Note: the PDK is modified. The flow below ran on ASAP7 with modified .lib files, in which the cells' delays, pin capacitances and power were randomly rescaled. The results are therefore not those of the original ASAP7. The other PDK files (.lef, .gds, wire RC) are unchanged.

<file path="src/rtl/wb_mailbox_device_if.sv">
// wb_mailbox_device_if: Wishbone classic bus between controller and mailbox device
interface wb_mailbox_device_if #(parameter int DAT_WIDTH = 8);
  logic                 cyc_i;
  logic                 stb_i;
  logic                 we_i;
  logic [DAT_WIDTH-1:0] dat_i;
  logic [DAT_WIDTH-1:0] dat_o;
  logic                 ack_o;
  logic                 err_o;
  logic                 rty_o;
  modport master (output cyc_i, stb_i, we_i, dat_i, input dat_o, ack_o, err_o, rty_o);
  modport slave (input cyc_i, stb_i, we_i, dat_i, output dat_o, ack_o, err_o, rty_o);
endinterface

</file>
<file path="src/rtl/wb_mailbox_device.sv">
// wb_mailbox_device: Wishbone mailbox bridging bus writes to a TX stream and an RX stream to bus reads.
// Define WB_MAILBOX_ASYNC_ACK_EN for a combinational same-cycle response; default is a registered response.
module wb_mailbox_device #(
  parameter int DAT_WIDTH = 8,
  parameter int DEPTH = 4
) (
  input  logic                   clk_i,
  input  logic                   rst_ni,
  wb_mailbox_device_if.slave     bus,
  output logic                   tx_valid_o,
  input  logic                   tx_ready_i,
  output logic [DAT_WIDTH-1:0]   tx_data_o,
  input  logic                   rx_valid_i,
  output logic                   rx_ready_o,
  input  logic [DAT_WIDTH-1:0]   rx_data_i,
  output logic [$clog2(DEPTH):0] tx_level_o,
  output logic [$clog2(DEPTH):0] rx_level_o
);
  localparam int AW = $clog2(DEPTH);
  localparam int LW = AW + 1;
  logic [DAT_WIDTH-1:0] tx_mem [DEPTH];
  logic [DAT_WIDTH-1:0] rx_mem [DEPTH];
  logic [AW-1:0] tx_wr, tx_rd, rx_wr, rx_rd;
  logic [LW-1:0] tx_level, rx_level;
  logic tx_full, tx_empty, rx_full, rx_empty, tx_pop, rx_push;
  logic req, ok, wr_ok, rd_ok;
  assign tx_full = tx_level == LW'(DEPTH);
  assign tx_empty = tx_level == '0;
  assign rx_full = rx_level == LW'(DEPTH);
  assign rx_empty = rx_level == '0;
  assign tx_pop = !tx_empty && tx_ready_i;
  assign rx_push = rx_valid_i && !rx_full;
  assign tx_valid_o = !tx_empty;
  assign tx_data_o = tx_mem[tx_rd];
  assign rx_ready_o = !rx_full;
  assign tx_level_o = tx_level;
  assign rx_level_o = rx_level;
  assign bus.err_o = 1'b0;
  assign ok = bus.we_i ? !tx_full : !rx_empty;
`ifdef WB_MAILBOX_ASYNC_ACK_EN
  assign req = bus.cyc_i && bus.stb_i;
  assign bus.ack_o = req && ok;
  assign bus.rty_o = req && !ok;
  assign bus.dat_o = rx_mem[rx_rd];
  assign wr_ok = bus.ack_o && bus.we_i;
  assign rd_ok = bus.ack_o && !bus.we_i;
`else
  typedef enum logic {IDLE, RESP} state_t;
  state_t state, state_nx;
  logic ack_sel, ack_sel_nx;
  logic [DAT_WIDTH-1:0] dat_q;
  assign req = bus.cyc_i && bus.stb_i && state == IDLE;
  assign wr_ok = req && bus.we_i && ok;
  assign rd_ok = req && !bus.we_i && ok;
  assign bus.ack_o = state == RESP && ack_sel;
  assign bus.rty_o = state == RESP && !ack_sel;
  assign bus.dat_o = dat_q;
  // Next state: a request opens one response cycle, which always closes the next edge
  always_comb begin
    state_nx = IDLE;
    ack_sel_nx = ack_sel;
    if (req) begin
      state_nx = RESP;
      ack_sel_nx = ok;
    end
  end
  // Response state, ack-vs-rty select and captured read data
  always_ff @(posedge clk_i or negedge rst_ni) begin
    if (!rst_ni) begin
      state <= IDLE;
      ack_sel <= 1'b0;
      dat_q <= '0;
    end else begin
      state <= state_nx;
      ack_sel <= ack_sel_nx;
      if (rd_ok) dat_q <= rx_mem[rx_rd];
    end
  end
`endif
  // FIFO storage; contents need no reset since pointers and levels gate visibility
  always_ff @(posedge clk_i) begin
    if (wr_ok) tx_mem[tx_wr] <= bus.dat_i;
    if (rx_push) rx_mem[rx_wr] <= rx_data_i;
  end
  // FIFO pointers and occupancy; simultaneous push and pop leave the level unchanged
  always_ff @(posedge clk_i or negedge rst_ni) begin
    if (!rst_ni) begin
      tx_wr <= '0;
      tx_rd <= '0;
      rx_wr <= '0;
      rx_rd <= '0;
      tx_level <= '0;
      rx_level <= '0;
    end else begin
      if (wr_ok) tx_wr <= tx_wr + AW'(1);
      if (tx_pop) tx_rd <= tx_rd + AW'(1);
      if (rx_push) rx_wr <= rx_wr + AW'(1);
      if (rd_ok) rx_rd <= rx_rd + AW'(1);
      tx_level <= tx_level + LW'(wr_ok) - LW'(tx_pop);
      rx_level <= rx_level + LW'(rx_push) - LW'(rd_ok);
    end
  end
endmodule

</file>
<file path="src/flat_wrapper.sv">
// flat-port wrapper written by rule: the top's interface ports become plain ports
module wb_mailbox_device_flat 
#(
  parameter int DAT_WIDTH = 8,
  parameter int DEPTH = 4
)
  (clk_i, rst_ni, tx_valid_o, tx_ready_i, tx_data_o, rx_valid_i, rx_ready_o, rx_data_i, tx_level_o, rx_level_o, bus_cyc_i, bus_stb_i, bus_we_i, bus_dat_i, bus_dat_o, bus_ack_o, bus_err_o, bus_rty_o);
  wb_mailbox_device_if #(.DAT_WIDTH(DAT_WIDTH)) bus_i ();
  input  logic clk_i;
  input  logic rst_ni;
  output logic tx_valid_o;
  input  logic tx_ready_i;
  output logic [DAT_WIDTH-1:0] tx_data_o;
  input  logic rx_valid_i;
  output logic rx_ready_o;
  input  logic [DAT_WIDTH-1:0] rx_data_i;
  output logic [$clog2(DEPTH):0] tx_level_o;
  output logic [$clog2(DEPTH):0] rx_level_o;
  input wire logic [$bits(bus_i.cyc_i)-1:0] bus_cyc_i;
  input wire logic [$bits(bus_i.stb_i)-1:0] bus_stb_i;
  input wire logic [$bits(bus_i.we_i)-1:0] bus_we_i;
  input wire logic [$bits(bus_i.dat_i)-1:0] bus_dat_i;
  output wire logic [$bits(bus_i.dat_o)-1:0] bus_dat_o;
  output wire logic [$bits(bus_i.ack_o)-1:0] bus_ack_o;
  output wire logic [$bits(bus_i.err_o)-1:0] bus_err_o;
  output wire logic [$bits(bus_i.rty_o)-1:0] bus_rty_o;
  assign bus_i.cyc_i = bus_cyc_i;
  assign bus_i.stb_i = bus_stb_i;
  assign bus_i.we_i = bus_we_i;
  assign bus_i.dat_i = bus_dat_i;
  assign bus_dat_o = bus_i.dat_o;
  assign bus_ack_o = bus_i.ack_o;
  assign bus_err_o = bus_i.err_o;
  assign bus_rty_o = bus_i.rty_o;
  wb_mailbox_device #(.DAT_WIDTH(DAT_WIDTH), .DEPTH(DEPTH)) u_core (.clk_i(clk_i), .rst_ni(rst_ni), .bus(bus_i), .tx_valid_o(tx_valid_o), .tx_ready_i(tx_ready_i), .tx_data_o(tx_data_o), .rx_valid_i(rx_valid_i), .rx_ready_o(rx_ready_o), .rx_data_i(rx_data_i), .tx_level_o(tx_level_o), .rx_level_o(rx_level_o));
endmodule
</file>
<file path="config.mk">
export PLATFORM = asap7
export DESIGN_NAME = wb_mailbox_device_flat
export DESIGN_NICKNAME = d
export VERILOG_FILES = /design/src/rtl/wb_mailbox_device_if.sv /design/src/rtl/wb_mailbox_device.sv /design/src/flat_wrapper.sv
export SDC_FILE = /design/constraint.sdc
export NUM_CORES = 1
export LEC_CHECK = 0
export BC_NLDM_LIB_FILES = /design/modified/asap7sc7p5t_AO_RVT_FF_nldm_211120.lib /design/modified/asap7sc7p5t_INVBUF_RVT_FF_nldm_220122.lib /design/modified/asap7sc7p5t_OA_RVT_FF_nldm_211120.lib /design/modified/asap7sc7p5t_SIMPLE_RVT_FF_nldm_211120.lib /design/modified/asap7sc7p5t_SEQ_RVT_FF_nldm_220123.lib
export CORE_MARGIN = 2
export CORE_UTILIZATION = 45
export CORNER = BC
export CTS_BUF_LIST = BUFx8_ASAP7_75t_R
export CTS_CLUSTER_DIAMETER = 20
export CTS_CLUSTER_SIZE = 40
export DETAILED_ROUTE_END_ITERATION = 7
export DONT_BUFFER_PORTS = 1
export MAX_ROUTING_LAYER = M5
export REMOVE_ABC_BUFFERS = 1
export SETUP_SLACK_MARGIN = 20.0
export SKIP_CTS_REPAIR_TIMING = 1
export SYNTH_ARGS = -nofsm -noshare
export SYNTH_HDL_FRONTEND = slang
export SYNTH_SLANG_ARGS = --single-unit
export TNS_END_PERCENT = 20
</file>
<file path="constraint.sdc">
# times in ps, capacitances in fF
create_clock -name clk_i -period 300 [get_ports clk_i]
set_input_delay 60 -clock clk_i [delete_from_list [all_inputs] [get_ports clk_i]]
set_output_delay 60 -clock clk_i [all_outputs]
set_load 5 [all_outputs]
</file>
<file path="asap7_excerpts/config.mk">
# From asap7/config.mk (excerpt)
# The design's config.mk overrides what is set with ?=.
export DONT_USE_CELLS          = *x1p*_ASAP7* *xp*_ASAP7*
export DONT_USE_CELLS          += SDF* ICG*
export IO_PLACER_H             ?= M4
export IO_PLACER_V             ?= M5
export PLACE_DENSITY ?= 0.60
export MIN_ROUTING_LAYER       ?= M2
export MIN_CLK_ROUTING_LAYER   ?= M4
export MAX_ROUTING_LAYER       ?= M7
</file>
<file path="asap7_excerpts/tech.lef">
# From asap7/lef/asap7_tech_1x_201209.lef (excerpt)
LAYER M1
  TYPE ROUTING ;
  DIRECTION VERTICAL ;
  PITCH 0.036 ;
  WIDTH 0.018 ;
END M1
LAYER M2
  TYPE ROUTING ;
  DIRECTION HORIZONTAL ;
  WIDTH 0.018 ;
  PITCH 0.045 0.036 ;
END M2
LAYER M3
  TYPE ROUTING ;
  DIRECTION VERTICAL ;
  PITCH 0.036 ;
  WIDTH 0.018 ;
END M3
LAYER M4
  TYPE ROUTING ;
  DIRECTION HORIZONTAL ;
  PITCH 0.048 ;
  WIDTH 0.024 ;
END M4
LAYER M5
  TYPE ROUTING ;
  DIRECTION VERTICAL ;
  PITCH 0.048 ;
  WIDTH 0.024 ;
END M5
LAYER M6
  TYPE ROUTING ;
  DIRECTION HORIZONTAL ;
  PITCH 0.064 ;
  WIDTH 0.032 ;
END M6
LAYER M7
  TYPE ROUTING ;
  DIRECTION VERTICAL ;
  PITCH 0.064 ;
  WIDTH 0.032 ;
  TYPE ROUTING ;
  DIRECTION VERTICAL ;
END M7
# From asap7/lef/asap7sc7p5t_28_R_1x_220121a.lef (excerpt)
SITE asap7sc7p5t
  CLASS CORE ;
  SIZE 0.054 BY 0.270 ;
END asap7sc7p5t
</file>
<file path="asap7_excerpts/setRC.tcl">
# From asap7/setRC.tcl (excerpt)
# Resistance in kohm and capacitance in fF, per um of wire. Final timing uses extracted values instead.
set_layer_rc -layer M2 -resistance 4.62311E-02 -capacitance 1.84542E-01
set_layer_rc -layer M3 -resistance 3.63251E-02 -capacitance 1.53955E-01
set_layer_rc -layer M4 -resistance 2.03083E-02 -capacitance 1.89434E-01
set_layer_rc -layer M5 -resistance 1.93005E-02 -capacitance 1.71593E-01
set_layer_rc -layer M6 -resistance 1.18619E-02 -capacitance 1.76146E-01
set_layer_rc -layer M7 -resistance 1.25311E-02 -capacitance 1.47030E-01
set_wire_rc -signal -resistance 3.23151E-02 -capacitance 1.73323E-01
set_wire_rc -clock -resistance 5.13971E-02 -capacitance 1.44549E-01
</file>
<file path="asap7_excerpts/modified/cells.lib">
/* modified .lib: these are not the original PDK's values */
/* An excerpt, not the whole library; the values are the modified ones that the flow read. It holds,
   for a selection of cell families, the type with the most total area after synthesis. Some cells
   of the worst setup path after layout are included. Some of that path's arcs have their delay
   table, with only the index points near the path's slews and loads. Where several tables fit an
   arc's edges, the slowest sets its delay; tables that set no delay on this path are left out.
   Further tables are examples, with their first few index points only. All files have the units and
   conditions of the first. Other cells, attributes and tables are omitted. */
/* /design/modified/asap7sc7p5t_AO_RVT_FF_nldm_211120.lib (modified) */
library (asap7sc7p5t_AO_RVT_FF_nldm_211120) {
  delay_model : table_lookup;
  capacitive_load_unit (1,ff);
  leakage_power_unit : "1pW";
  time_unit : "1ps";
  voltage_unit : "1V";
  input_threshold_pct_fall : 50;
  input_threshold_pct_rise : 50;
  nom_voltage : 0.77;
  output_threshold_pct_fall : 50;
  output_threshold_pct_rise : 50;
  slew_lower_threshold_pct_fall : 10;
  slew_lower_threshold_pct_rise : 10;
  slew_upper_threshold_pct_fall : 90;
  slew_upper_threshold_pct_rise : 90;
  lu_table_template (delay_template_7x7_x1) {
    variable_1 : input_net_transition;
    variable_2 : total_output_net_capacitance;
  }
  power_lut_template (power_template_7x7_x1) {
    variable_1 : input_transition_time;
    variable_2 : total_output_net_capacitance;
  }
  cell (AO21x1_ASAP7_75t_R) {
    area : 0.08748;
    leakage_power () {
      value : 160.75;
    }
    pin (Y) {
      direction : output;
      function : "(A1 * A2) + (B)";
      timing () {
        related_pin : "A2";
        timing_sense : positive_unate;
        timing_type : combinational;
        cell_fall (delay_template_7x7_x1) {
          index_1 ("5, 10");
          index_2 ("1.44, 2.88, 5.76, 11.52");
          values ( \
            "20.2415, 25.1102, 34.011, 51.3047", \
            "22.0037, 26.8569, 35.768, 53.0408" \
          );
        }
      }
      timing () {
        related_pin : "B";
        timing_sense : positive_unate;
        timing_type : combinational;
        when : "(!A1 * A2)";
        cell_fall (delay_template_7x7_x1) {
          index_1 ("10, 20");
          index_2 ("0.72, 1.44");
          values ( \
            "20.7699, 23.5882", \
            "23.4642, 26.3105" \
          );
        }
      }
      internal_power () {
        related_pin : "B";
        when : "(!A1 * !A2)";
        rise_power (power_template_7x7_x1) {
          index_1 ("5, 10, 20");
          index_2 ("0.72, 1.44, 2.88");
          values ( \
            "0.0896854, 0.0939046, 0.0975636", \
            "0.085379, 0.0888509, 0.0926381", \
            "0.0828576, 0.0860047, 0.0900043" \
          );
        }
      }
    }
    pin (A1) {
      direction : input;
      capacitance : 0.502206;
    }
    pin (A2) {
      direction : input;
      capacitance : 0.51368;
    }
    pin (B) {
      direction : input;
      capacitance : 0.513915;
    }
  }
}
/* /design/modified/asap7sc7p5t_INVBUF_RVT_FF_nldm_220122.lib (modified) */
library (asap7sc7p5t_INVBUF_RVT_FF_nldm_211120) {
  lu_table_template (delay_template_7x7_x1) {
    variable_1 : input_net_transition;
    variable_2 : total_output_net_capacitance;
  }
  cell (BUFx6f_ASAP7_75t_R) {
    area : 0.1458;
    leakage_power () {
      value : 360.083;
    }
    pin (Y) {
      direction : output;
      function : "A";
      timing () {
        related_pin : "A";
        timing_sense : positive_unate;
        timing_type : combinational;
        cell_rise (delay_template_7x7_x1) {
          index_1 ("10, 20, 40, 80");
          index_2 ("11.52, 23.04");
          values ( \
            "19.6137, 25.7078", \
            "22.5149, 28.646", \
            "26.5766, 32.7055", \
            "31.8974, 38.0359" \
          );
        }
      }
    }
    pin (A) {
      direction : input;
      capacitance : 1.22651;
    }
  }
  cell (INVx1_ASAP7_75t_R) {
    area : 0.04374;
    leakage_power () {
      value : 57.0784;
    }
    pin (Y) {
      direction : output;
      function : "!A";
      timing () {
        related_pin : "A";
        timing_sense : negative_unate;
        timing_type : combinational;
        cell_rise (delay_template_7x7_x1) {
          index_1 ("5, 10, 20");
          index_2 ("0.72, 1.44");
          values ( \
            "4.58177, 6.32393", \
            "5.88563, 7.80744", \
            "7.73084, 10.2836" \
          );
        }
      }
    }
    pin (A) {
      direction : input;
      capacitance : 0.581159;
    }
  }
}
/* /design/modified/asap7sc7p5t_OA_RVT_FF_nldm_211120.lib (modified) */
library (asap7sc7p5t_OA_RVT_FF_nldm_211120) {
  lu_table_template (delay_template_7x7_x1) {
    variable_1 : input_net_transition;
    variable_2 : total_output_net_capacitance;
  }
  power_lut_template (power_template_7x7_x1) {
    variable_1 : input_transition_time;
    variable_2 : total_output_net_capacitance;
  }
  cell (OA211x2_ASAP7_75t_R) {
    area : 0.11664;
    leakage_power () {
      value : 119.758;
    }
    pin (Y) {
      direction : output;
      function : "(A1 * B * C) + (A2 * B * C)";
      timing () {
        related_pin : "A1";
        timing_sense : positive_unate;
        timing_type : combinational;
        cell_rise (delay_template_7x7_x1) {
          index_1 ("5, 10");
          index_2 ("1.44, 2.88, 5.76");
          values ( \
            "16.6487, 19.1294, 23.2265", \
            "17.8697, 20.268, 24.3849" \
          );
        }
      }
      internal_power () {
        related_pin : "C";
        when : "(!A1 * A2 * B)";
        rise_power (power_template_7x7_x1) {
          index_1 ("5, 10");
          index_2 ("1.44, 2.88");
          values ( \
            "0.145123, 0.148916", \
            "0.143777, 0.147442" \
          );
        }
      }
    }
    pin (A1) {
      direction : input;
      capacitance : 0.568224;
    }
    pin (A2) {
      direction : input;
      capacitance : 0.59894;
    }
    pin (B) {
      direction : input;
      capacitance : 0.458868;
    }
    pin (C) {
      direction : input;
      capacitance : 0.469624;
    }
  }
}
/* /design/modified/asap7sc7p5t_SIMPLE_RVT_FF_nldm_211120.lib (modified) */
library (asap7sc7p5t_SIMPLE_RVT_FF_nldm_250407) {
  lu_table_template (delay_template_7x7) {
    variable_1 : input_net_transition;
    variable_2 : total_output_net_capacitance;
  }
  cell (AND3x1_ASAP7_75t_R) {
    area : 0.08748;
    cell_leakage_power : 102.527;
    leakage_power () {
      value : 102.527;
    }
    pin (Y) {
      direction : output;
      function : "(A * B * C)";
      timing () {
        related_pin : "A";
        timing_sense : positive_unate;
        timing_type : combinational;
        cell_rise (delay_template_7x7) {
          index_1 ("5, 10");
          index_2 ("0.72, 1.44");
          values ( \
            "12.8275, 14.9123", \
            "13.8502, 15.9234" \
          );
        }
      }
    }
    pin (A) {
      direction : input;
      capacitance : 0.516124;
    }
    pin (B) {
      direction : input;
      capacitance : 0.483833;
    }
    pin (C) {
      direction : input;
      capacitance : 0.509879;
    }
  }
  cell (FAx1_ASAP7_75t_R) {
    area : 0.20412;
    cell_leakage_power : 333.035;
    leakage_power () {
      value : 333.035;
    }
    pin (CON) {
      direction : output;
      function : "(!A * !B) + (!A * !CI) + (!B * !CI)";
      timing () {
        related_pin : "A";
        timing_sense : negative_unate;
        timing_type : combinational;
        cell_rise (delay_template_7x7) {
          index_1 ("5, 10, 20");
          index_2 ("0.72, 1.44, 2.88");
          values ( \
            "14.327, 18.1825, 25.8088", \
            "15.7084, 19.5769, 27.2257", \
            "18.2354, 22.1036, 29.7718" \
          );
        }
      }
    }
    pin (SN) {
      direction : output;
      function : "(A * B * !CI) + (A * !B * CI) + (!A * B * CI) + (!A * !B * !CI)";
    }
    pin (A) {
      direction : input;
      capacitance : 1.98198;
    }
    pin (B) {
      direction : input;
      capacitance : 2.17472;
    }
    pin (CI) {
      direction : input;
      capacitance : 1.60175;
    }
  }
  cell (NAND2x1_ASAP7_75t_R) {
    area : 0.08748;
    cell_leakage_power : 129.25;
    leakage_power () {
      value : 129.25;
    }
    pin (Y) {
      direction : output;
      function : "(!A) + (!B)";
      timing () {
        related_pin : "A";
        timing_sense : negative_unate;
        timing_type : combinational;
        cell_rise (delay_template_7x7) {
          index_1 ("5, 10");
          index_2 ("0.72, 1.44, 2.88");
          values ( \
            "7.52229, 9.46448, 13.2398", \
            "9.11216, 11.066, 14.867" \
          );
        }
      }
    }
    pin (A) {
      direction : input;
      capacitance : 1.0574;
    }
    pin (B) {
      direction : input;
      capacitance : 1.05894;
    }
  }
  cell (NOR2x1_ASAP7_75t_R) {
    area : 0.08748;
    cell_leakage_power : 71.103;
    leakage_power () {
      value : 71.103;
    }
    pin (Y) {
      direction : output;
      function : "(!A * !B)";
      timing () {
        related_pin : "A";
        timing_sense : negative_unate;
        timing_type : combinational;
        cell_fall (delay_template_7x7) {
          index_1 ("20, 40, 80");
          index_2 ("0.72, 1.44");
          values ( \
            "13.4606, 16.316", \
            "17.327, 21.0846", \
            "22.5774, 27.4047" \
          );
        }
      }
    }
    pin (A) {
      direction : input;
      capacitance : 1.11123;
    }
    pin (B) {
      direction : input;
      capacitance : 1.12627;
    }
  }
  cell (OR3x1_ASAP7_75t_R) {
    area : 0.08748;
    cell_leakage_power : 90.2803;
    leakage_power () {
      value : 90.2803;
    }
    pin (Y) {
      direction : output;
      function : "(A) + (B) + (C)";
      timing () {
        related_pin : "A";
        timing_sense : positive_unate;
        timing_type : combinational;
        cell_rise (delay_template_7x7) {
          index_1 ("5, 10");
          index_2 ("0.72, 1.44, 2.88");
          values ( \
            "9.68596, 11.7041, 15.4868", \
            "11.0504, 13.0711, 16.8611" \
          );
        }
      }
    }
    pin (A) {
      direction : input;
      capacitance : 0.653695;
    }
    pin (B) {
      direction : input;
      capacitance : 0.613187;
    }
    pin (C) {
      direction : input;
      capacitance : 0.646268;
    }
  }
  cell (TIEHIx1_ASAP7_75t_R) {
    area : 0.04374;
    cell_leakage_power : 1.21943;
    leakage_power () {
      value : 1.21943;
    }
    pin (H) {
      direction : output;
      function : "1";
    }
  }
  cell (XNOR2x2_ASAP7_75t_R) {
    area : 0.16038;
    cell_leakage_power : 217.655;
    leakage_power () {
      value : 217.655;
    }
    pin (Y) {
      direction : output;
      function : "(A * B) + (!A * !B)";
      timing () {
        related_pin : "A";
        timing_sense : non_unate;
        timing_type : combinational;
        cell_rise (delay_template_7x7) {
          index_1 ("5, 10, 20");
          index_2 ("1.44, 2.88");
          values ( \
            "20.3206, 22.5426", \
            "21.4529, 23.6802", \
            "23.4346, 25.6591" \
          );
        }
      }
    }
    pin (A) {
      direction : input;
      capacitance : 1.00648;
    }
    pin (B) {
      direction : input;
      capacitance : 0.943336;
    }
  }
}
/* /design/modified/asap7sc7p5t_SEQ_RVT_FF_nldm_220123.lib (modified) */
library (asap7sc7p5t_SEQ_RVT_FF_nldm_220123) {
  lu_table_template (delay_template_7x7) {
    variable_1 : input_net_transition;
    variable_2 : total_output_net_capacitance;
  }
  power_lut_template (passive_power_template_7x1) {
    variable_1 : input_transition_time;
  }
  cell (DFFASRHQNx1_ASAP7_75t_R) {
    area : 0.37908;
    pin (QN) {
      direction : output;
      function : "IQN";
      timing () {
        related_pin : "CLK";
        timing_sense : non_unate;
        timing_type : rising_edge;
        cell_rise (delay_template_7x7) {
          index_1 ("10, 20, 40");
          index_2 ("1.44, 2.88, 5.76");
          values ( \
            "39.0609, 44.4851, 53.4837", \
            "41.5796, 47.0032, 56.0047", \
            "45.2314, 50.6565, 59.6574" \
          );
        }
      }
    }
    pin (CLK) {
      direction : input;
      capacitance : 0.578625;
    }
    pin (D) {
      direction : input;
      capacitance : 0.716943;
    }
    pin (RESETN) {
      direction : input;
      capacitance : 0.923345;
    }
    pin (SETN) {
      direction : input;
      capacitance : 1.33913;
    }
    ff (IQN,IQNN) {
      clear : "!SETN";
      clocked_on : "CLK";
      next_state : "!D";
      preset : "!RESETN";
    }
  }
  cell (DFFHQNx1_ASAP7_75t_R) {
    area : 0.2916;
    leakage_power () {
      value : 269.749;
    }
    pin (QN) {
      direction : output;
      function : "IQN";
    }
    pin (CLK) {
      direction : input;
      capacitance : 0.600311;
      internal_power () {
        when : "(!D * !QN)";
        fall_power (passive_power_template_7x1) {
          index_1 ("5, 10, 20");
          values ( \
            "0.58395, 0.579237, 0.575042" \
          );
        }
      }
    }
    pin (D) {
      direction : input;
      capacitance : 0.714552;
    }
    ff (IQN,IQNN) {
      clocked_on : "CLK";
      next_state : "!D";
    }
  }
}
</file>
(results with the modified .lib)
The excerpt's cells in the synthesized netlist
{"lib_cell": "DFFHQNx1", "count": 64, "total_area_um2": 18.662}
{"lib_cell": "DFFASRHQNx1", "count": 24, "total_area_um2": 9.098}
{"lib_cell": "AO21x1", "count": 58, "total_area_um2": 5.074}
{"lib_cell": "OA211x2", "count": 29, "total_area_um2": 3.383}
{"lib_cell": "INVx1", "count": 69, "total_area_um2": 3.018}
{"lib_cell": "NOR2x1", "count": 29, "total_area_um2": 2.537}
{"lib_cell": "NAND2x1", "count": 27, "total_area_um2": 2.362}
{"lib_cell": "AND3x1", "count": 18, "total_area_um2": 1.575}
{"lib_cell": "XNOR2x2", "count": 9, "total_area_um2": 1.443}
{"lib_cell": "BUFx6f", "count": 6, "total_area_um2": 0.875}
{"lib_cell": "OR3x1", "count": 10, "total_area_um2": 0.875}
{"lib_cell": "FAx1", "count": 2, "total_area_um2": 0.408}
{"lib_cell": "TIEHIx1", "count": 1, "total_area_um2": 0.044}
{"lib_cell": "types not in the excerpt (21)", "count": 120, "total_area_um2": 13.137}
{"lib_cell": "total", "count": 466, "total_area_um2": 62.490}

Slew, load and delay along the final worst setup path
Loads are pin plus wire capacitance. Wire resistance can move a delay away from a plain table lookup.
{"block": "layout_path_start", "kind": "reg2out", "launch_clk_at_ps": 46.7}
{"lib_cell": "DFFASRHQNx1", "pins": "CLK to QN", "edge_in_out": "rise to rise", "input_wire_delay_ps": 0.0, "input_transition_ps": 16.2, "fanout": 2, "output_load_fF": 1.98, "arc_delay_ps": 42.6}
{"lib_cell": "BUFx6f", "pins": "A to Y", "edge_in_out": "rise to rise", "input_wire_delay_ps": 0.1, "input_transition_ps": 20.5, "fanout": 22, "output_load_fF": 20.01, "arc_delay_ps": 25.6}
{"lib_cell": "NOR2x1", "pins": "A to Y", "edge_in_out": "rise to fall", "input_wire_delay_ps": 3.0, "input_transition_ps": 30.3, "fanout": 1, "output_load_fF": 0.60, "arc_delay_ps": 14.9}
{"lib_cell": "AO21x1", "pins": "B to Y", "edge_in_out": "fall to fall", "input_wire_delay_ps": 0.0, "input_transition_ps": 15.4, "fanout": 1, "output_load_fF": 0.59, "arc_delay_ps": 21.7}
{"lib_cell": "AO21x1", "pins": "A2 to Y", "edge_in_out": "fall to fall", "input_wire_delay_ps": 0.0, "input_transition_ps": 8.9, "fanout": 1, "output_load_fF": 5.22, "arc_delay_ps": 33.3}
{"block": "layout_capture", "arrival_ps": 188.7, "t_required_ps": 240.0, "slack_ps": 51.3}

(results with the modified .lib)
==> metrics.txt <==
status complete, no violations; Fmax achieved 4.02 GHz; post-synthesis sequential area ratio 44.4%; FP Rows 43; critical path required time 240 ps; Critical R2R Launch u_core.tx_level_o[0]; critical path endpoint category primary output; TNS Setup 0 ps; H-tree Lvls 3; antenna viol nets, final 0; total wire length after detailed routing 1160 um; share of cells above drive strength 1 25.7%; crit path from u_core.tx_rd[0]; Post-Syn Instances 466; Layout area overhead 5.46%; core footprint 136 um2; Slew HR 55.2%; Yosys reg bits 88; minimum clock period 249 ps; DR DRC count 0; Worst R2R Setup Slack 78 ps; Syn Std Cell Area 62.5 um2; worst slew pin tran 143 ps; Worst-path clk slew 17 ps; maximum VDD drop 7100 uV; CTS root buf BUFx8; Slowest-stage cell, CP DFFASRHQNx1; number of diodes 0; HPWL after detailed placement 816 um; MaxCap Viol Count 0; CP cell instances BUFx6f, NOR2x1, AO21x1, AO21x1; I/O Buffers 0; vias in the first global route 3566; per-cell routed wire length 2.04 um; final hold slack 13.3 ps; Worst Hold Class input port to flop; unrepaired setup endpoints after global routing false; DRT iter0 DRCs 79; post-route cell area 65.9 um2; CP peak stage delay 43 ps; Starting Density 45.9%; hold_sp bus_dat_i[5]; CP Launch Type flop; Setup CP Type flop to primary output; Final period util 82.9%; Die Width 15.8 um; Final Core Density 48.4%; Synth warnings 1; Power Density 32300 nW/um2; Most common cell on crit path AO21x1; grt total ovfl 0; first-pass GRT wire length 1850 um; Num CTS Buffers 9; via count 3808; clock tree buffer depth 2; clock latency on the worst-skew pair 47 ps; Clock Sinks 88; CTS tree done; syn_area_per_cell 0.134 um2; total track usage 7.60%; hold worst-path end u_core.tx_mem[0][5]; clk_skew 3.29 ps; final setup fails 0; worst r2r dst u_core.tx_level_o[2]; Top Ports 50; DR vias/cell 6.69; fin nets 503; Placed Area 63.2 um2; Leakage 0.0581 uW; max-slew violations 0; Final Hold Viols 0; pin count of the biggest net entering global routing 26; synth unique cells 34; DIE AREA 249 um2; worst-path fanout max 22; Layout fillers 692; Crit path arrival time 189 ps; GPL Wtd Cong 0.550; Hold Path Depth 1; worst reg-to-reg path cell count 7; Die H 15.8 um; Initial DRT Pass Iterations 3
-- worst max path at each step --
stage / to / depth (start not counted)
after floorplan: tx_data_o[0] / 3
after global placement: tx_data_o[2] / 4
after detailed placement: tx_data_o[2] / 4
after CTS: tx_data_o[2] / 4
after global routing: tx_data_o[2] / 4
final: tx_data_o[2] / 4
-- cell usage in the layout (no fill, tap or decap) --
cell / count
AND2x2: 10
AND2x4: 2
AND3x1: 18
AND4x1: 2
AO21x1: 58
AO21x2: 24
AOI21x1: 25
BUFx2: 1
BUFx3: 2
BUFx6f: 2
BUFx8: 9
CKINVDCx6p67: 1
DFFASRHQNx1: 24
DFFHQNx1: 64
FAx1: 2
INVx1: 69
INVx2: 1
INVx3: 2
INVx4: 4
INVx8: 1
NAND2x1: 27
NAND2x2: 3
NAND3x1: 3
NOR2x1: 29
NOR2x2: 1
OA211x2: 29
OA21x2: 19
OA31x2: 1
OAI21x1: 3
OR2x4: 1
OR3x1: 10
OR4x2: 1
TIEHIx1: 24
TIELOx1: 1
XNOR2x2: 9
XOR2x2: 1
-- layer usage --
metal | up-vias | global-route usage [%] | routed length, um
M1 | 1522 | - | -
M7 | - | - | 0
M3 | 155 | 12.5 | 588
M5 | 0 | 2.31 | 55
M2 | 2083 | 11.4 | 435
M6 | 0 | - | 0
M4 | 48 | 2.13 | 81
-- cells in the mapped netlist (all sizes together) --
library cell	count	area, um2
AND2	12	1.17
AND3	18	1.57
AND4	2	0.204
AO21	82	7.52
AOI21	25	2.92
BUF	27	3.13
DFFASRHQN	24	9.10
DFFHQN	64	18.7
FA	2	0.408
INV	71	3.15
NAND2	30	2.80
NAND3	3	0.481
NOR2	30	2.68
OA21	19	1.94
OA211	29	3.38
OA31	1	0.219
OAI21	3	0.350
OR2	1	0.117
OR3	10	0.875
OR4	1	0.117
TIEHI	1	0.0437
TIELO	1	0.0437
XNOR2	9	1.44
XOR2	1	0.160
-- metrics by stage --
step / power (uW) / setup slack [ps] / instances
after detailed placement: 1850 / 68.7 / 551
after global routing: 2220 / 44.0 / 569
final: 2130 / 51.3 / 569
after CTS: 2140 / 16.1 / 567
after global placement: 1840 / 70.5 / 551
after floorplan: 1730 / 50.3 / 462
-- critical path: cells and delay by family (launching register included) --
family | cells | cell delay, ps
AO/OA/AOI/OAI | 2 | 55
buffers and inverters | 1 | 26
flip-flops | 1 | 43
AND/OR/NAND/NOR | 1 | 15
-- report_power, final --
part	total, uW	switching [uW]	internal, uW
combinational	946	559	387
clock	296	186	109
sequential	885	210	675
-- state kept, by name, summed over array words and instances (netlist names) --
| signal | count |
|---|---|
| u_core.rx_level_o | 3 |
| u_core.rx_rd | 2 |
| u_core.rx_wr | 2 |
| u_core.ack_sel | 1 |
| u_core.bus.dat_o | 8 |
| u_core.tx_rd | 2 |
| u_core.rx_mem | 32 |
| u_core.tx_mem | 32 |
| u_core.state | 1 |
| u_core.tx_level_o | 3 |
| u_core.tx_wr | 2 |
-- cells by family (layout without fill, tap and decap cells) --
family          after synthesis  count (layout)  share of synthesized area (%)
compound gates              159             159                           26.1
xor+xnor                     10              10                           2.57
fa+ha+maj                     2               2                          0.653
buf+inv                      98              92                           10.1
flops                        88              88                           44.4
other cells                   2              25                          0.140
simple gates                107             107                           16.0
-- layout make-up --
| type | instances | area, um2 | area share, % |
|---|---|---|---|
| Tap cell | 86 | 2.51 | 3.81 |
| Clock inverter | 7 | 0.919 | 1.39 |
| Tie cell | 25 | 1.09 | 1.66 |
| Timing Repair Buffer | 5 | 0.539 | 0.819 |
| Multi-Input combinational cell | 278 | 28.4 | 43.0 |
| Clock buffer | 9 | 1.57 | 2.39 |
| Sequential cell | 88 | 27.8 | 42.1 |
| Inverter | 71 | 3.15 | 4.78 |
(Power assumes the default switching activity.)
